===== src/rtl/bus_demux_fifo_pkg.sv =====
// bus_demux_fifo_pkg: shared defaults and channel constants for the buffered 1-to-2 demux
package bus_demux_fifo_pkg;
  localparam int DEF_WIDTH = 4;
  localparam int DEF_DEPTH = 2;
  localparam int CNT_W = 8;
  localparam logic CH0 = 1'b0;
  localparam logic CH1 = 1'b1;
endpackage


===== src/rtl/bus_sync_fifo.sv =====
// bus_sync_fifo: single-clock FIFO with occupancy counter, guarded push/pop and registered head
module bus_sync_fifo
  import bus_demux_fifo_pkg::*;
#(
  parameter int WIDTH = DEF_WIDTH,
  parameter int DEPTH = DEF_DEPTH
) (
  input  logic             clk,
  input  logic             rst_n,
  input  logic             i_push,
  input  logic [WIDTH-1:0] i_data,
  input  logic             i_pop,
  output logic             o_full,
  output logic             o_empty,
  output logic [WIDTH-1:0] o_head
);
  localparam int AW = $clog2(DEPTH);
  localparam logic [AW:0] FULL = DEPTH[AW:0];
  logic [WIDTH-1:0] r_mem [DEPTH];
  logic [AW-1:0] r_wptr, r_rptr;
  logic [AW:0] r_occ;
  logic w_push, w_pop;
  assign o_full = r_occ == FULL;
  assign o_empty = r_occ == '0;
  assign w_push = i_push && !o_full;
  assign w_pop = i_pop && !o_empty;
  assign o_head = r_mem[r_rptr];
  always_ff @(posedge clk or negedge rst_n)
    if (!rst_n) begin
      r_wptr <= '0;
      r_rptr <= '0;
      r_occ <= '0;
    end else begin
      if (w_push) r_wptr <= r_wptr + 1'b1;
      if (w_pop) r_rptr <= r_rptr + 1'b1;
      r_occ <= r_occ + {{AW{1'b0}}, w_push} - {{AW{1'b0}}, w_pop};
    end
  // storage is deliberately left out of reset
  always_ff @(posedge clk)
    if (w_push) r_mem[r_wptr] <= i_data;
endmodule


===== src/rtl/bus_demux_fifo.sv =====
// bus_demux_fifo: steers each input word into one of two buffered channels with delivery counters
module bus_demux_fifo
  import bus_demux_fifo_pkg::*;
#(
  parameter int WIDTH = DEF_WIDTH,
  parameter int DEPTH = DEF_DEPTH
) (
  input  logic             clk,
  input  logic             rst_n,
  input  logic             in_valid,
  output logic             in_ready,
  input  logic             in_sel,
  input  logic [WIDTH-1:0] in_data,
  output logic             out0_valid,
  input  logic             out0_ready,
  output logic [WIDTH-1:0] out0_data,
  output logic [CNT_W-1:0] out0_count,
  output logic             out1_valid,
  input  logic             out1_ready,
  output logic [WIDTH-1:0] out1_data,
  output logic [CNT_W-1:0] out1_count
);
  logic w_full0, w_full1, w_empty0, w_empty1, w_push0, w_push1;
  logic [CNT_W-1:0] r_cnt0, r_cnt1;
  assign in_ready = in_sel ? !w_full1 : !w_full0;
  assign w_push0 = in_valid && in_ready && in_sel == CH0;
  assign w_push1 = in_valid && in_ready && in_sel == CH1;
  assign out0_valid = !w_empty0;
  assign out1_valid = !w_empty1;
  assign out0_count = r_cnt0;
  assign out1_count = r_cnt1;
  bus_sync_fifo #(.WIDTH(WIDTH), .DEPTH(DEPTH)) u_fifo0 (
    .clk(clk), .rst_n(rst_n), .i_push(w_push0), .i_data(in_data), .i_pop(out0_ready),
    .o_full(w_full0), .o_empty(w_empty0), .o_head(out0_data)
  );
  bus_sync_fifo #(.WIDTH(WIDTH), .DEPTH(DEPTH)) u_fifo1 (
    .clk(clk), .rst_n(rst_n), .i_push(w_push1), .i_data(in_data), .i_pop(out1_ready),
    .o_full(w_full1), .o_empty(w_empty1), .o_head(out1_data)
  );
  always_ff @(posedge clk or negedge rst_n)
    if (!rst_n) begin
      r_cnt0 <= '0;
      r_cnt1 <= '0;
    end else begin
      if (out0_valid && out0_ready) r_cnt0 <= r_cnt0 + 1'b1;
      if (out1_valid && out1_ready) r_cnt1 <= r_cnt1 + 1'b1;
    end
endmodule


===== config.mk =====
export PLATFORM = ihp-sg13g2
export DESIGN_NAME = bus_demux_fifo
export DESIGN_NICKNAME = d
export VERILOG_FILES = /design/src/rtl/bus_demux_fifo_pkg.sv /design/src/rtl/bus_sync_fifo.sv /design/src/rtl/bus_demux_fifo.sv
export SDC_FILE = /design/constraint.sdc
export NUM_CORES = 1
export LEC_CHECK = 0
export ABC_AREA = 1
export BUFFER_PORTS_ARGS = -buffer_cell sg13g2_buf_2
export CORE_MARGIN = 24
export CORE_UTILIZATION = 40
export CTS_BUF_LIST = sg13g2_buf_8
export CTS_CLUSTER_SIZE = 8
export DETAILED_ROUTE_END_ITERATION = 10
export SYNTH_ARGS = -nofsm -noshare
export SYNTH_HDL_FRONTEND = slang
export SYNTH_HIERARCHICAL = 1
export SYNTH_SLANG_ARGS = --single-unit

===== constraint.sdc =====
create_clock -name clk -period 2.3 [get_ports clk]
set_input_delay 0.46 -clock clk [delete_from_list [all_inputs] [get_ports clk]]
set_output_delay 0.46 -clock clk [all_outputs]
set_load 0.01 [all_outputs]

# == After elaboration in Yosys (flattened, before gate mapping) ==
# Memory sizes are Yosys's and may differ from the RTL's.
# Index checks and enable logic that the tools add are counted.
# word_totals
ff_bits,24
ramBits,16
out_inout_bits,27
input_bits,10
wordCells,41
memories,2
# op_classes
muxes,5
n_addsub,10
n_reduce_logical,13
n_eq_ne,2
bitwise_logic,1
# memory_table
name,words,width,read_ports,rd_ports_with_merged_regs,wr,line_no,source
u_fifo0.r_mem,2,4,1,0,1,bus_sync_fifo.sv:19,logic [WIDTH-1:0] r_mem [DEPTH];
u_fifo1.r_mem,2,4,1,0,1,bus_sync_fifo.sv:19,
# op_table
cell,n
$add 8x1->8 const B,2
$logic_and 1x1->1,7
$mux 1,5
$add 1x1->1 const B,4
$add 2x1->2,2
$eq 2x2->1 const B,2
$logic_not 1->1,4
$logic_not 2->1,2
$sub 2x1->2,2
$not 1->1,1

# == Longest topological paths before layout ==
# Gate-level depths: netlist of run 1.
# logic_depth
ltp_word,8
ltp_mapped,12
mapped_depth_nobuf,12

# == Cells and area by module ==
# The synthesis of run 1 kept the hierarchy.
# modules_own_cells
mod,instances,area_per_inst_um2,cells_per_inst,seq_area_each_um2
bus_sync_fifo,2,1095.9,67,587.9
bus_demux_fifo,1,1319.1,69,783.8

# == Least setup slack after synthesis of run 1 ==
# OpenSTA, ideal clock, no wires.
# synth_path
kind,in2reg
start,input port in_valid
end,register u_fifo0.r_occ[1]
setup_slack_ns,1.157
stages,9
arrival_ns,1.024
n_path_buf,0
required_ns,2.181
setup_ns,0.119
cell_sequence,inv_1 nor3_1 inv_1 a21oi_2 nand2_1 nand2_2 nand2_1 nand2_1 nand2_1
# synth_between
elab_chain_cells,5
# synth_lines
item,line_no,source
start: declaration,bus_demux_fifo.sv:10,"input logic in_valid,"
$logic_and 1x1->1 (2 in series),bus_demux_fifo.sv:26,assign w_push0 = in_valid && in_ready && in_sel == CH0;
net w_push0,bus_demux_fifo.sv:23,"logic w_full0, w_full1, w_empty0, w_empty1, w_push0, w_push1;"
$logic_and 1x1->1,bus_sync_fifo.sv:25,assign w_push = i_push && !o_full;
$add 2x1->2,bus_sync_fifo.sv:36,"r_occ <= r_occ + {{AW{1'b0}}, w_push} - {{AW{1'b0}}, w_pop};"
$sub 2x1->2,bus_sync_fifo.sv:36,
end signal: assignment,bus_sync_fifo.sv:36,
end: declaration,bus_sync_fifo.sv:21,logic [AW:0] r_occ;
# The timed path passes the listed nets, and every way through them passes these cells.
# A chain may end at the register's enable or synchronous reset.

# == Final worst setup path of run 1 ==
# layout_path
start,register u_fifo1.r_occ[1]
end,output port in_ready
# layout_between
elab_chain_cells,3
# layout_lines
item,line_no,source
start: declaration,bus_sync_fifo.sv:21,
start signal: assignment,bus_sync_fifo.sv:36,
$eq 2x2->1,bus_sync_fifo.sv:23,assign o_full = r_occ == FULL;
net w_full1,bus_demux_fifo.sv:23,
$logic_not 1->1,bus_demux_fifo.sv:25,assign in_ready = in_sel ? !w_full1 : !w_full0;
$mux 1,bus_demux_fifo.sv:25,
end: declaration,bus_demux_fifo.sv:11,"output logic in_ready,"
# The timed path passes the listed nets, and every way through them passes these cells.

==> results of run 1 <==
area by class of cell:
class                      count  area share [%]
inverter                      26           3.726
sequential                    40           46.79
multi-input combinational    135           32.97
clock buffer                   9           5.069
tie                           16           2.773
timing repair buffer          41           8.666
metrics by stage:
step,total power (uW),instances,util (%)
after detailed placement,2349,258,46.82
final,2777,267,49.32
after floorplan,2037,217,-
after CTS,2812,267,49.32
after global placement,2329,258,46.82
after global routing,2960,267,49.32
placed cells by master, fill, tap and decap left out:
cell type / Yosys / final
tiehi: 2 / 16
dfrbpq_1: 40 / 40
mux2_1: 8 / 8
o21ai_1: 19 / 19
nor3_1: 2 / 2
nand4_1: 4 / 4
inv_4: 2 / 2
a21oi_1: 6 / 6
a21oi_2: 3 / 3
xor2_1: 4 / 4
nor2b_2: 4 / 4
inv_2: 2 / 2
nand3_1: 6 / 6
nor2_1: 4 / 4
inv_1: 22 / 22
buf_1: 0 / 5
nand2b_1: 1 / 1
nor3_2: 2 / 2
nand2_1: 45 / 45
buf_8: 0 / 9
nor2_2: 2 / 2
nand2_2: 10 / 10
nand2b_2: 2 / 2
xnor2_1: 12 / 12
nor2b_1: 1 / 1
buf_2: 0 / 36
per-layer routing:
metal	vias up	GRT usage (%)	wire, um
Metal5	-	0	0
Metal4	0	0	7
Metal3	2	5.874	2233
Metal2	587	10.94	3281
Metal1	794	-	-
power by group:
part,internal [uW],switching (uW)
logic,379,376
clock network,287,172
registers,1380,183
total,2050,731
cells by family after synthesis:
logic type | after synthesis
DFF | 40
buffers and inverters | 26
xor gates and xnor gates | 16
and+or+nand+nor | 83
other | 2
muxes | 8
AOI/OAI and AO/OA | 28
worst max-delay path: cells and delay by family (launching register included):
family          cells  cell delay, ps
compound gates      1              50
flops               1             270
simple gates        2             200
buf+inv             2             130
cells in the mapped netlist:
master / count
tiehi: 2
nor3_2: 2
nor2b_1: 1
mux2_1: 8
xnor2_1: 12
nand2b_2: 2
nor2_2: 2
inv_2: 2
nand4_1: 4
nor2_1: 4
dfrbpq_1: 40
inv_1: 22
nor2b_2: 4
a21oi_1: 6
nor3_1: 2
nand2b_1: 1
xor2_1: 4
inv_4: 2
nand2_2: 10
o21ai_1: 19
nand2_1: 45
a21oi_2: 3
nand3_1: 6
final timing paths:
kind | from | to
setup / recovery | u_fifo1/r_occ[1] | in_ready
hold / removal | out0_count[7] | out0_count[7]
setup reg to reg | u_fifo0/r_occ[0] | u_fifo0/r_mem[0][0]
hold reg to reg | out0_count[7] | out0_count[7]
max in group asynchronous | rst_n | out1_count[2]
min in group asynchronous | rst_n | out0_count[2]
flip-flops by register name (all words and copies together) (netlist names):
signal	cells
u_fifo0/r_occ	2
u_fifo1/r_wptr	1
out1_count	8
u_fifo0/r_mem	8
u_fifo1/r_mem	8
u_fifo1/r_occ	2
u_fifo0/r_wptr	1
u_fifo0/r_rptr	1
out0_count	8
u_fifo1/r_rptr	1
==> flow_summary.toml, run 1 <==
[outcome]
status = "completed"

[placed_design]
dpl_cell_area_sq_um = 3975
port_buffers = 36
place_hpwl_um = 4448
place.gp.congestion = 0.4859
dp_slack_ps = 934.9

[yosys]
synth-compound-area-share_pct = 7.700
synth_comb_area_leader = "simple AND/OR/NAND/NOR gates"
synth-simple-area-share_pct = 20.88
yosysSeqAreaShare_pct = 55.81
ys_ff_latch = 40
synth_warnings = 5
ys_types = 23
synth_top_area_cell = "dfrbpq_1"
synth_top_area_share_pct = 55.81
avgSynthCellArea_sq_um = 17.29
synthMuxAreaShare_pct = 4.134
synthCells = 203
synth-xor-area-share_pct = 6.615
synthTopCellsByArea = "dfrbpq_1 56%, nand2_1 9.3%, xnor2_1 5.0%"
netlist_area_sq_um = 3511

[grt]
grt_usage_pct = 4.054
antenna_found_initial = 0
grt_max_degree = 9
grt-ovfl-total = 0
grt_pass1_vias = 1496
grt_pass1_wl_um = 8971

[clock_network]
h-tree-depth = 3
cts_root_buf = "buf_8"
clk_transition_reported_paths_ps = 30
cts_tree = "built"
clock_sinks = 40
clock_path_buffers = 2
cts_made_buffers = 9
cts_resized = 0
postCtsHoldBufs = 0
clk_latency_ps = 170
cts_setup_buffers = 0

[floorplanning]
die_height_um = 141.7
ios = 37
die_area_sq_um = 20070
die_w_um = 141.7
rows = 24
start_util_pct = 41.35
coreArea_sq_um = 8491
tap_cells = 0

[sta]
rsz0062_at_grt = "false"
fin_crit_sh_pct = 55.38
setup_ws_ps = 1026
fin_hold_ws_ps = 275.5
tns_ps = 0
max_clock_freq_mhz = 785.1
tightest_slew_ps = 236.1
setup_viol = 0
min_period_ps = 1274
hold_violations = 0
finalClockSkew_ps = 3.576
relSlewSlack_pct = 90.58
fanout_violations = 0
slew_violations = 0

[cells_and_area]
nFillCells = 498
n_antenna_cell = 0
multi_input_area_sq_um = 1381
areaGrowthSynthToFinish_pct = 19.28
register_area_sq_um = 1960
finalNetCount = 279
drive_gt1_share_pct = 26.97
fin_area_sq_um = 4188

[worst_setup_path]
r2r_cells = 9
crit_arrival_ps = 810
worstSetupPathType = "reg2out"
slowest_delay_ps = 270
cp.required_ps = 1840
crit_path_end_kind = "output pin"
crit_fanout = 7
startpoint_type = "register"
cpMaxStageDelayCell = "dfrbpq_1"
worstPathCellList = "nand2_1, inv_1, nand2b_1, o21ai_1, buf_2"
reg2reg_slack_ps = 1060

[detailed_routing]
wl_um = 5522
wire_per_inst_um = 20.68
vias = 1383
drtPass1Iterations = 4
drt_iter0_drc = 70
via_per_inst = 5.180
drcViolationCount = 0
ant_nets = 0

[run]
maxCapViolCount = 0

[min_path]
worstHoldPathType = "reg2reg"
hold_depth = 1

[pwr]
ir_drop_mv = 3.230
p_per_area_nw_per_um2 = 663.3
leakagePower_uw = 0.2905
(Power assumes the default switching activity.)
==> run 2, diff against run 1 <==
- clock period: 2.3 -> 1.1 ns (I/O delays scaled with it)
==> flow_summary.toml, run 2 (synthesis gave the netlist of run 1 again) <==
[outcome]
status = "completed"

[worst_setup_path]
cp.required_ps = 1150
cpMostUsedCell = "nand2_2"
cp_top_family = "simple AND/OR/NAND/NOR gates"
worst-path-buf-inv = 3
crit_path_end_kind = "register"
worstPathCellList = "inv_4, nand2_2, inv_1, nand2b_1, nor2_2, buf_2, nand2_2, nand2_2, nand2_2, nand2_1, nand2_1, nand2_1"
crit_arrival_ps = 1070
worstSetupPathType = "reg2reg"
r2r_cells = 12
cpMaxStageDelayCell = "dfrbpq_2"
reg2reg_slack_ps = 80
slowest_delay_ps = 200
crit_fanout = 4
reg2reg_to = "u_fifo1/r_occ[1]"
startpoint_type = "register"
r2r-start = "u_fifo1/r_occ[0]"

[pwr]
pwr-share-comb_pct = 28.8
power_frac_clock_pct = 16.2
leakagePower_uw = 0.2869
p_per_area_nw_per_um2 = 1370
intPower_uw = 4334
ir_drop_mv = 25.55
seqPwrFrac_pct = 55.0
switchingPower_uw = 1546
swShare_pct = 26.28

[placed_design]
port_buffers = 36
dp.cells = 265
place_hpwl_um = 4401
place.gp.congestion = 0.4858

[detailed_routing]
drcViolationCount = 0
drtPass1Iterations = 4
drt_iter0_drc = 53
vias = 1396
wire_per_inst_um = 20.28
via_per_inst = 5.076
ant_nets = 0
wl_um = 5577

[grt]
antenna_found_initial = 0
grt_usage_pct = 3.962
grt_pass1_vias = 1518
grt-ovfl-total = 0
grt_max_degree = 9
grt_pass1_wl_um = 8762

[run]
maxCapViolCount = 0

[sta]
rsz0062_at_grt = "false"
relSlewSlack_pct = 93.06
min_period_ps = 1016
slew_violations = 0
max_clock_freq_mhz = 984.0
fin_crit_sh_pct = 92.39
tns_ps = 0
finalClockSkew_ps = 1.701
fanout_violations = 0
tightest_slew_ps = 174.0
setup_viol = 0
hold_violations = 0

[clock_network]
clk_transition_reported_paths_ps = 30
clock_path_buffers = 2
clock_sinks = 40
cts_root_buf = "buf_8"
postCtsHoldBufs = 0
clk_latency_ps = 160
h-tree-depth = 3
cts_made_buffers = 9
cts_tree = "built"

[min_path]
worstHoldPathType = "in2reg"
hp-start = "in_data[0]"
hold_end = "u_fifo0/r_mem[1][0]"
hold_depth = 3

[floorplanning]
die_area_sq_um = 20070
die_height_um = 141.7
rows = 24
ios = 37
tap_cells = 0
coreArea_sq_um = 8491
start_util_pct = 41.35
die_w_um = 141.7

[cells_and_area]
layout_common_cells = "42 x nand2_1, 38 x buf_2, 38 x dfrbpq_1, 21 x inv_1, 19 x o21ai_1"
fin_cells = 275
finalNetCount = 287
layout_commonest_cell = "nand2_1"
nFillCells = 495
final_util_pct = 50.53
areaGrowthSynthToFinish_pct = 22.22
n_antenna_cell = 0
drive_gt1_share_pct = 30.55
[run 2: worst max-delay path by stage]
stage | startpoint | endpoint | slack (ps) | cells after the start
after floorplan | u_fifo1/r_occ[0] | u_fifo1/r_occ[1] | 60 | 12
after global placement | u_fifo0/r_occ[0] | u_fifo0/r_occ[1] | 80 | 11
after detailed placement | u_fifo1/r_occ[0] | u_fifo1/r_mem[0][3] | 50 | 10
after CTS | u_fifo0/r_occ[0] | u_fifo0/r_mem[0][2] | 40 | 9
after global routing | u_fifo1/r_occ[0] | u_fifo1/r_mem[1][1] | 1 | 9
final | u_fifo1/r_occ[0] | u_fifo1/r_occ[1] | 80 | 12
[run 2: final cells by class]
cell class	count	area, sq um	area share, %
Multi-Input combinational cell	135	1403	32.68
Sequential cell	40	1963	45.75
Timing Repair Buffer	49	439.1	10.23
Tie cell	16	116.1	2.706
Inverter	26	157.9	3.679
Clock buffer	9	212.3	4.947
[run 2: worst min-delay path: stages]
cell	delay [ps]
buf_2	60
inv_1	40
o21ai_1	50
[run 2: power groups by stage]
stage | Combinational, uW | Clock [uW] | Sequential (uW)
final | 1690 | 952 | 3230
after global routing | 1910 | 1040 | 3310
after CTS | 1710 | 981 | 3230
after detailed placement | 1690 | 0 | 3250
after global placement | 1670 | 0 | 3240
after floorplan | 1010 | 0 | 3250
[run 2: per-stage QoR]
stage	total power, uW	cell area, sq um	hold WS [ps]	setup slack (ps)
finish	5880	4291	247.7	83.75
global route	6258	4291	258.4	0.9923
global placement	4915	4032	269.6	77.04
floorplan	4260	3612	267.6	59.32
CTS	5922	4244	248.3	40.86
detailed placement	4946	4032	274.0	46.21
[run 2: repair_timing]
action / 4_1_cts / 5_1_grt
gates resized for setup: 0 / 11
setup endpoints to repair: 0 / 20
setup buffers: 0 / 1
[run 2: layer usage]
| metal | global-route usage, % | vias up | wire (um) |
|---|---|---|---|
| Metal5 | 0 | - | 0 |
| Metal1 | - | 808 | - |
| Metal3 | 6.141 | 6 | 2377 |
| Metal4 | 0 | 0 | 31 |
| Metal2 | 10.17 | 582 | 3168 |
==> run 3, diff against run 2 <==
- ABC_AREA: 1 -> 0
==> flow_summary.toml, run 3 <==
[worst_setup_path]
worstSetupPathType = "reg2reg"
crit_path_end_kind = "register"
startpoint = "u_fifo1/r_occ[1]"
cp.required_ps = 1150
crit_arrival_ps = 1080
startpoint_type = "register"
crit_fanout = 5
r2r-start = "u_fifo1/r_occ[1]"

[sta]
finalClockSkew_ps = 1.769
min_period_ps = 1033
fin_crit_sh_pct = 93.94
hold_violations = 0
setup_viol = 0
relSlewSlack_pct = 91.03
max_clock_freq_mhz = 967.7
fanout_violations = 0
slew_violations = 0
tightest_slew_ps = 224.9

[yosys]
ys_ff_latch = 40
synth_top_area_share_pct = 58.35
synth_top_area_cell = "dfrbpq_1"
synthCells = 159
synth_warnings = 5
netlist_area_sq_um = 3358
synth_most_common_cell = "dfrbpq_1"
ys_types = 22
synthTopCellsByCount = "40 x dfrbpq_1, 24 x mux2_1, 14 x inv_1, 12 x xnor2_1, 8 x o21ai_1"
yosysSeqAreaShare_pct = 58.35
avgSynthCellArea_sq_um = 21.12
synthTopCellsByArea = "dfrbpq_1 58%, mux2_1 13%, xnor2_1 5.2%"
synth_ff_type = "dfrbpq_1"

[detailed_routing]
metal2_length_um = 2678
via_per_inst = 5.246
drt_iter0_drc = 63
wl_metal4_um = 2
ant_nets = 0
drtPass1Iterations = 4
drcViolationCount = 0
metal3WireLength_um = 2687
vias = 1238
wl_um = 5367
wire_per_inst_um = 22.74

[clock_network]
clk_transition_reported_paths_ps = 30
h-tree-depth = 3
clock_sinks = 40
cts_tree = "built"
postCtsHoldBufs = 0
cts_made_buffers = 9
clk_latency_ps = 170
clock_path_buffers = 2
cts_root_buf = "buf_8"

[placed_design]
dp.cells = 224
port_buffers = 36
place_hpwl_um = 4318
dpl_cell_area_sq_um = 3908
place.gp.congestion = 0.5087

[run]
maxCapViolCount = 0

[cells_and_area]
drive_gt1_share_pct = 24.58
layout_commonest_cell = "dfrbpq_1"
finalNetCount = 248
areaGrowthSynthToFinish_pct = 24.26
fin_area_sq_um = 4173
fin_cells = 236
layout_common_cells = "40 x dfrbpq_1, 36 x buf_2, 24 x mux2_1, 16 x buf_1, 16 x tiehi"
n_antenna_cell = 0

[pwr]
power_frac_clock_pct = 17.4
switchingPower_uw = 1247
seqPwrFrac_pct = 57.1
swShare_pct = 22.69
ir_drop_mv = 8.442
p_per_area_nw_per_um2 = 1317
leakagePower_uw = 0.2590
pwr-share-comb_pct = 25.5
intPower_uw = 4249

[grt]
grt-ovfl-total = 0
grt_usage_pct = 4.072
grt_pass1_vias = 1382
grt_max_degree = 9
antenna_found_initial = 0
grt_pass1_wl_um = 8416

[floorplanning]
die_height_um = 139.6
start_util_pct = 42.36
tap_cells = 0
die_area_sq_um = 19500
die_w_um = 139.6
ios = 37
coreArea_sq_um = 7929
rows = 23

[min_path]
worstHoldPathType = "in2async"

[outcome]
status = "completed"
## run 3: cell types whose count changed in the layout (fill, tap and decap cells not counted), sizes merged, moves of 2 or more
| cell | delta |
|---|---|
| a21oi | -2 |
| nand4 | -3 |
| and2 | +4 |
| mux2 | +16 |
| nor3 | +5 |
| o21ai | -11 |
| buf | +6 |
| nor4 | +5 |
| inv | -12 |
| nand3b | +2 |
| nand2 | -51 |
| xor2 | +2 |
## run 3: power groups by stage
stage	clock [uW]	sequential, uW	combinational [uW]
finish	954	3140	1400
global placement	0	3170	1390
floorplan	0	3150	819
global route	1040	3220	1560
CTS	977	3160	1410
detailed placement	0	3170	1410
## run 3: through the flow
stage | setup TNS (ps) | hold WS [ps] | power, uW | worst slack [ps] | util, %
3_3_place_gp | 0 | 267.0 | 4553 | 35.28 | 49.29
2_1_floorplan | 0 | 281.1 | 3964 | 55.64 | -
6_report | 0 | 252.5 | 5496 | 66.64 | 52.63
4_1_cts | 0 | 250.3 | 5545 | 36.49 | 51.99
3_5_place_dp | 0 | 270.1 | 4578 | 18.49 | 49.29
5_1_grt | -7.573 | 252.3 | 5819 | -4.973 | 52.63
## run 3: layout make-up
| type | instances | area [sq um] |
|---|---|---|
| fill | 451 | 3756 |
| sequential | 40 | 1960 |
| multi-input combinational | 102 | 1314 |
| timing repair buffer | 55 | 495.3 |
| clock buffer | 9 | 212.3 |
| tie | 16 | 116.1 |
| inverter | 14 | 76.20 |
## run 3: worst paths after layout
check	endpoint	slack, ps	depth (start not counted)
worst min register to register	out1_count[7]	270	1
worst max register to register	u_fifo1/r_mem[0][1]	70	5
max in group asynchronous	out0_count[7]	560	2
min in group clk	out1_count[7]	270	1
worst min-delay path	u_fifo1/r_occ[1]	250	1
worst max-delay path	u_fifo1/r_mem[0][1]	70	5
## run 3: logic make-up after synthesis
group	share of synthesized area [%]
AO/OA/AOI/OAI	4.052
XOR/XNOR	7.780
buffers and inverters	2.539
flip-flops	58.35
multiplexers	12.97
other	0.4322
AND/OR/NAND/NOR	13.88
## run 3: routing by layer
layer   vias up  share of wire (%)  track usage, %
Metal1      711                  -               -
Metal2      525                 50           9.233
Metal3        2                 50           7.249
Metal4        0              0.037               0
Metal5        -                  0               0
## run 3: repair_timing
| action | CTS | global route |
|---|---|---|
| cloned | 0 | 0 |
| setup endpoints to repair | 1 | 7 |
| setup buffers | 0 | 3 |
| resized for setup | 1 | 1 |
| hold endpoints to repair | 0 | 0 |
## run 3: critical path, cell delays in order, from the launching register on
cell and delay (ps):
dfrbpq_1 180, nor2b_2 100, nor3_2 100, inv_1 100
nor3_2 220, mux2_1 210
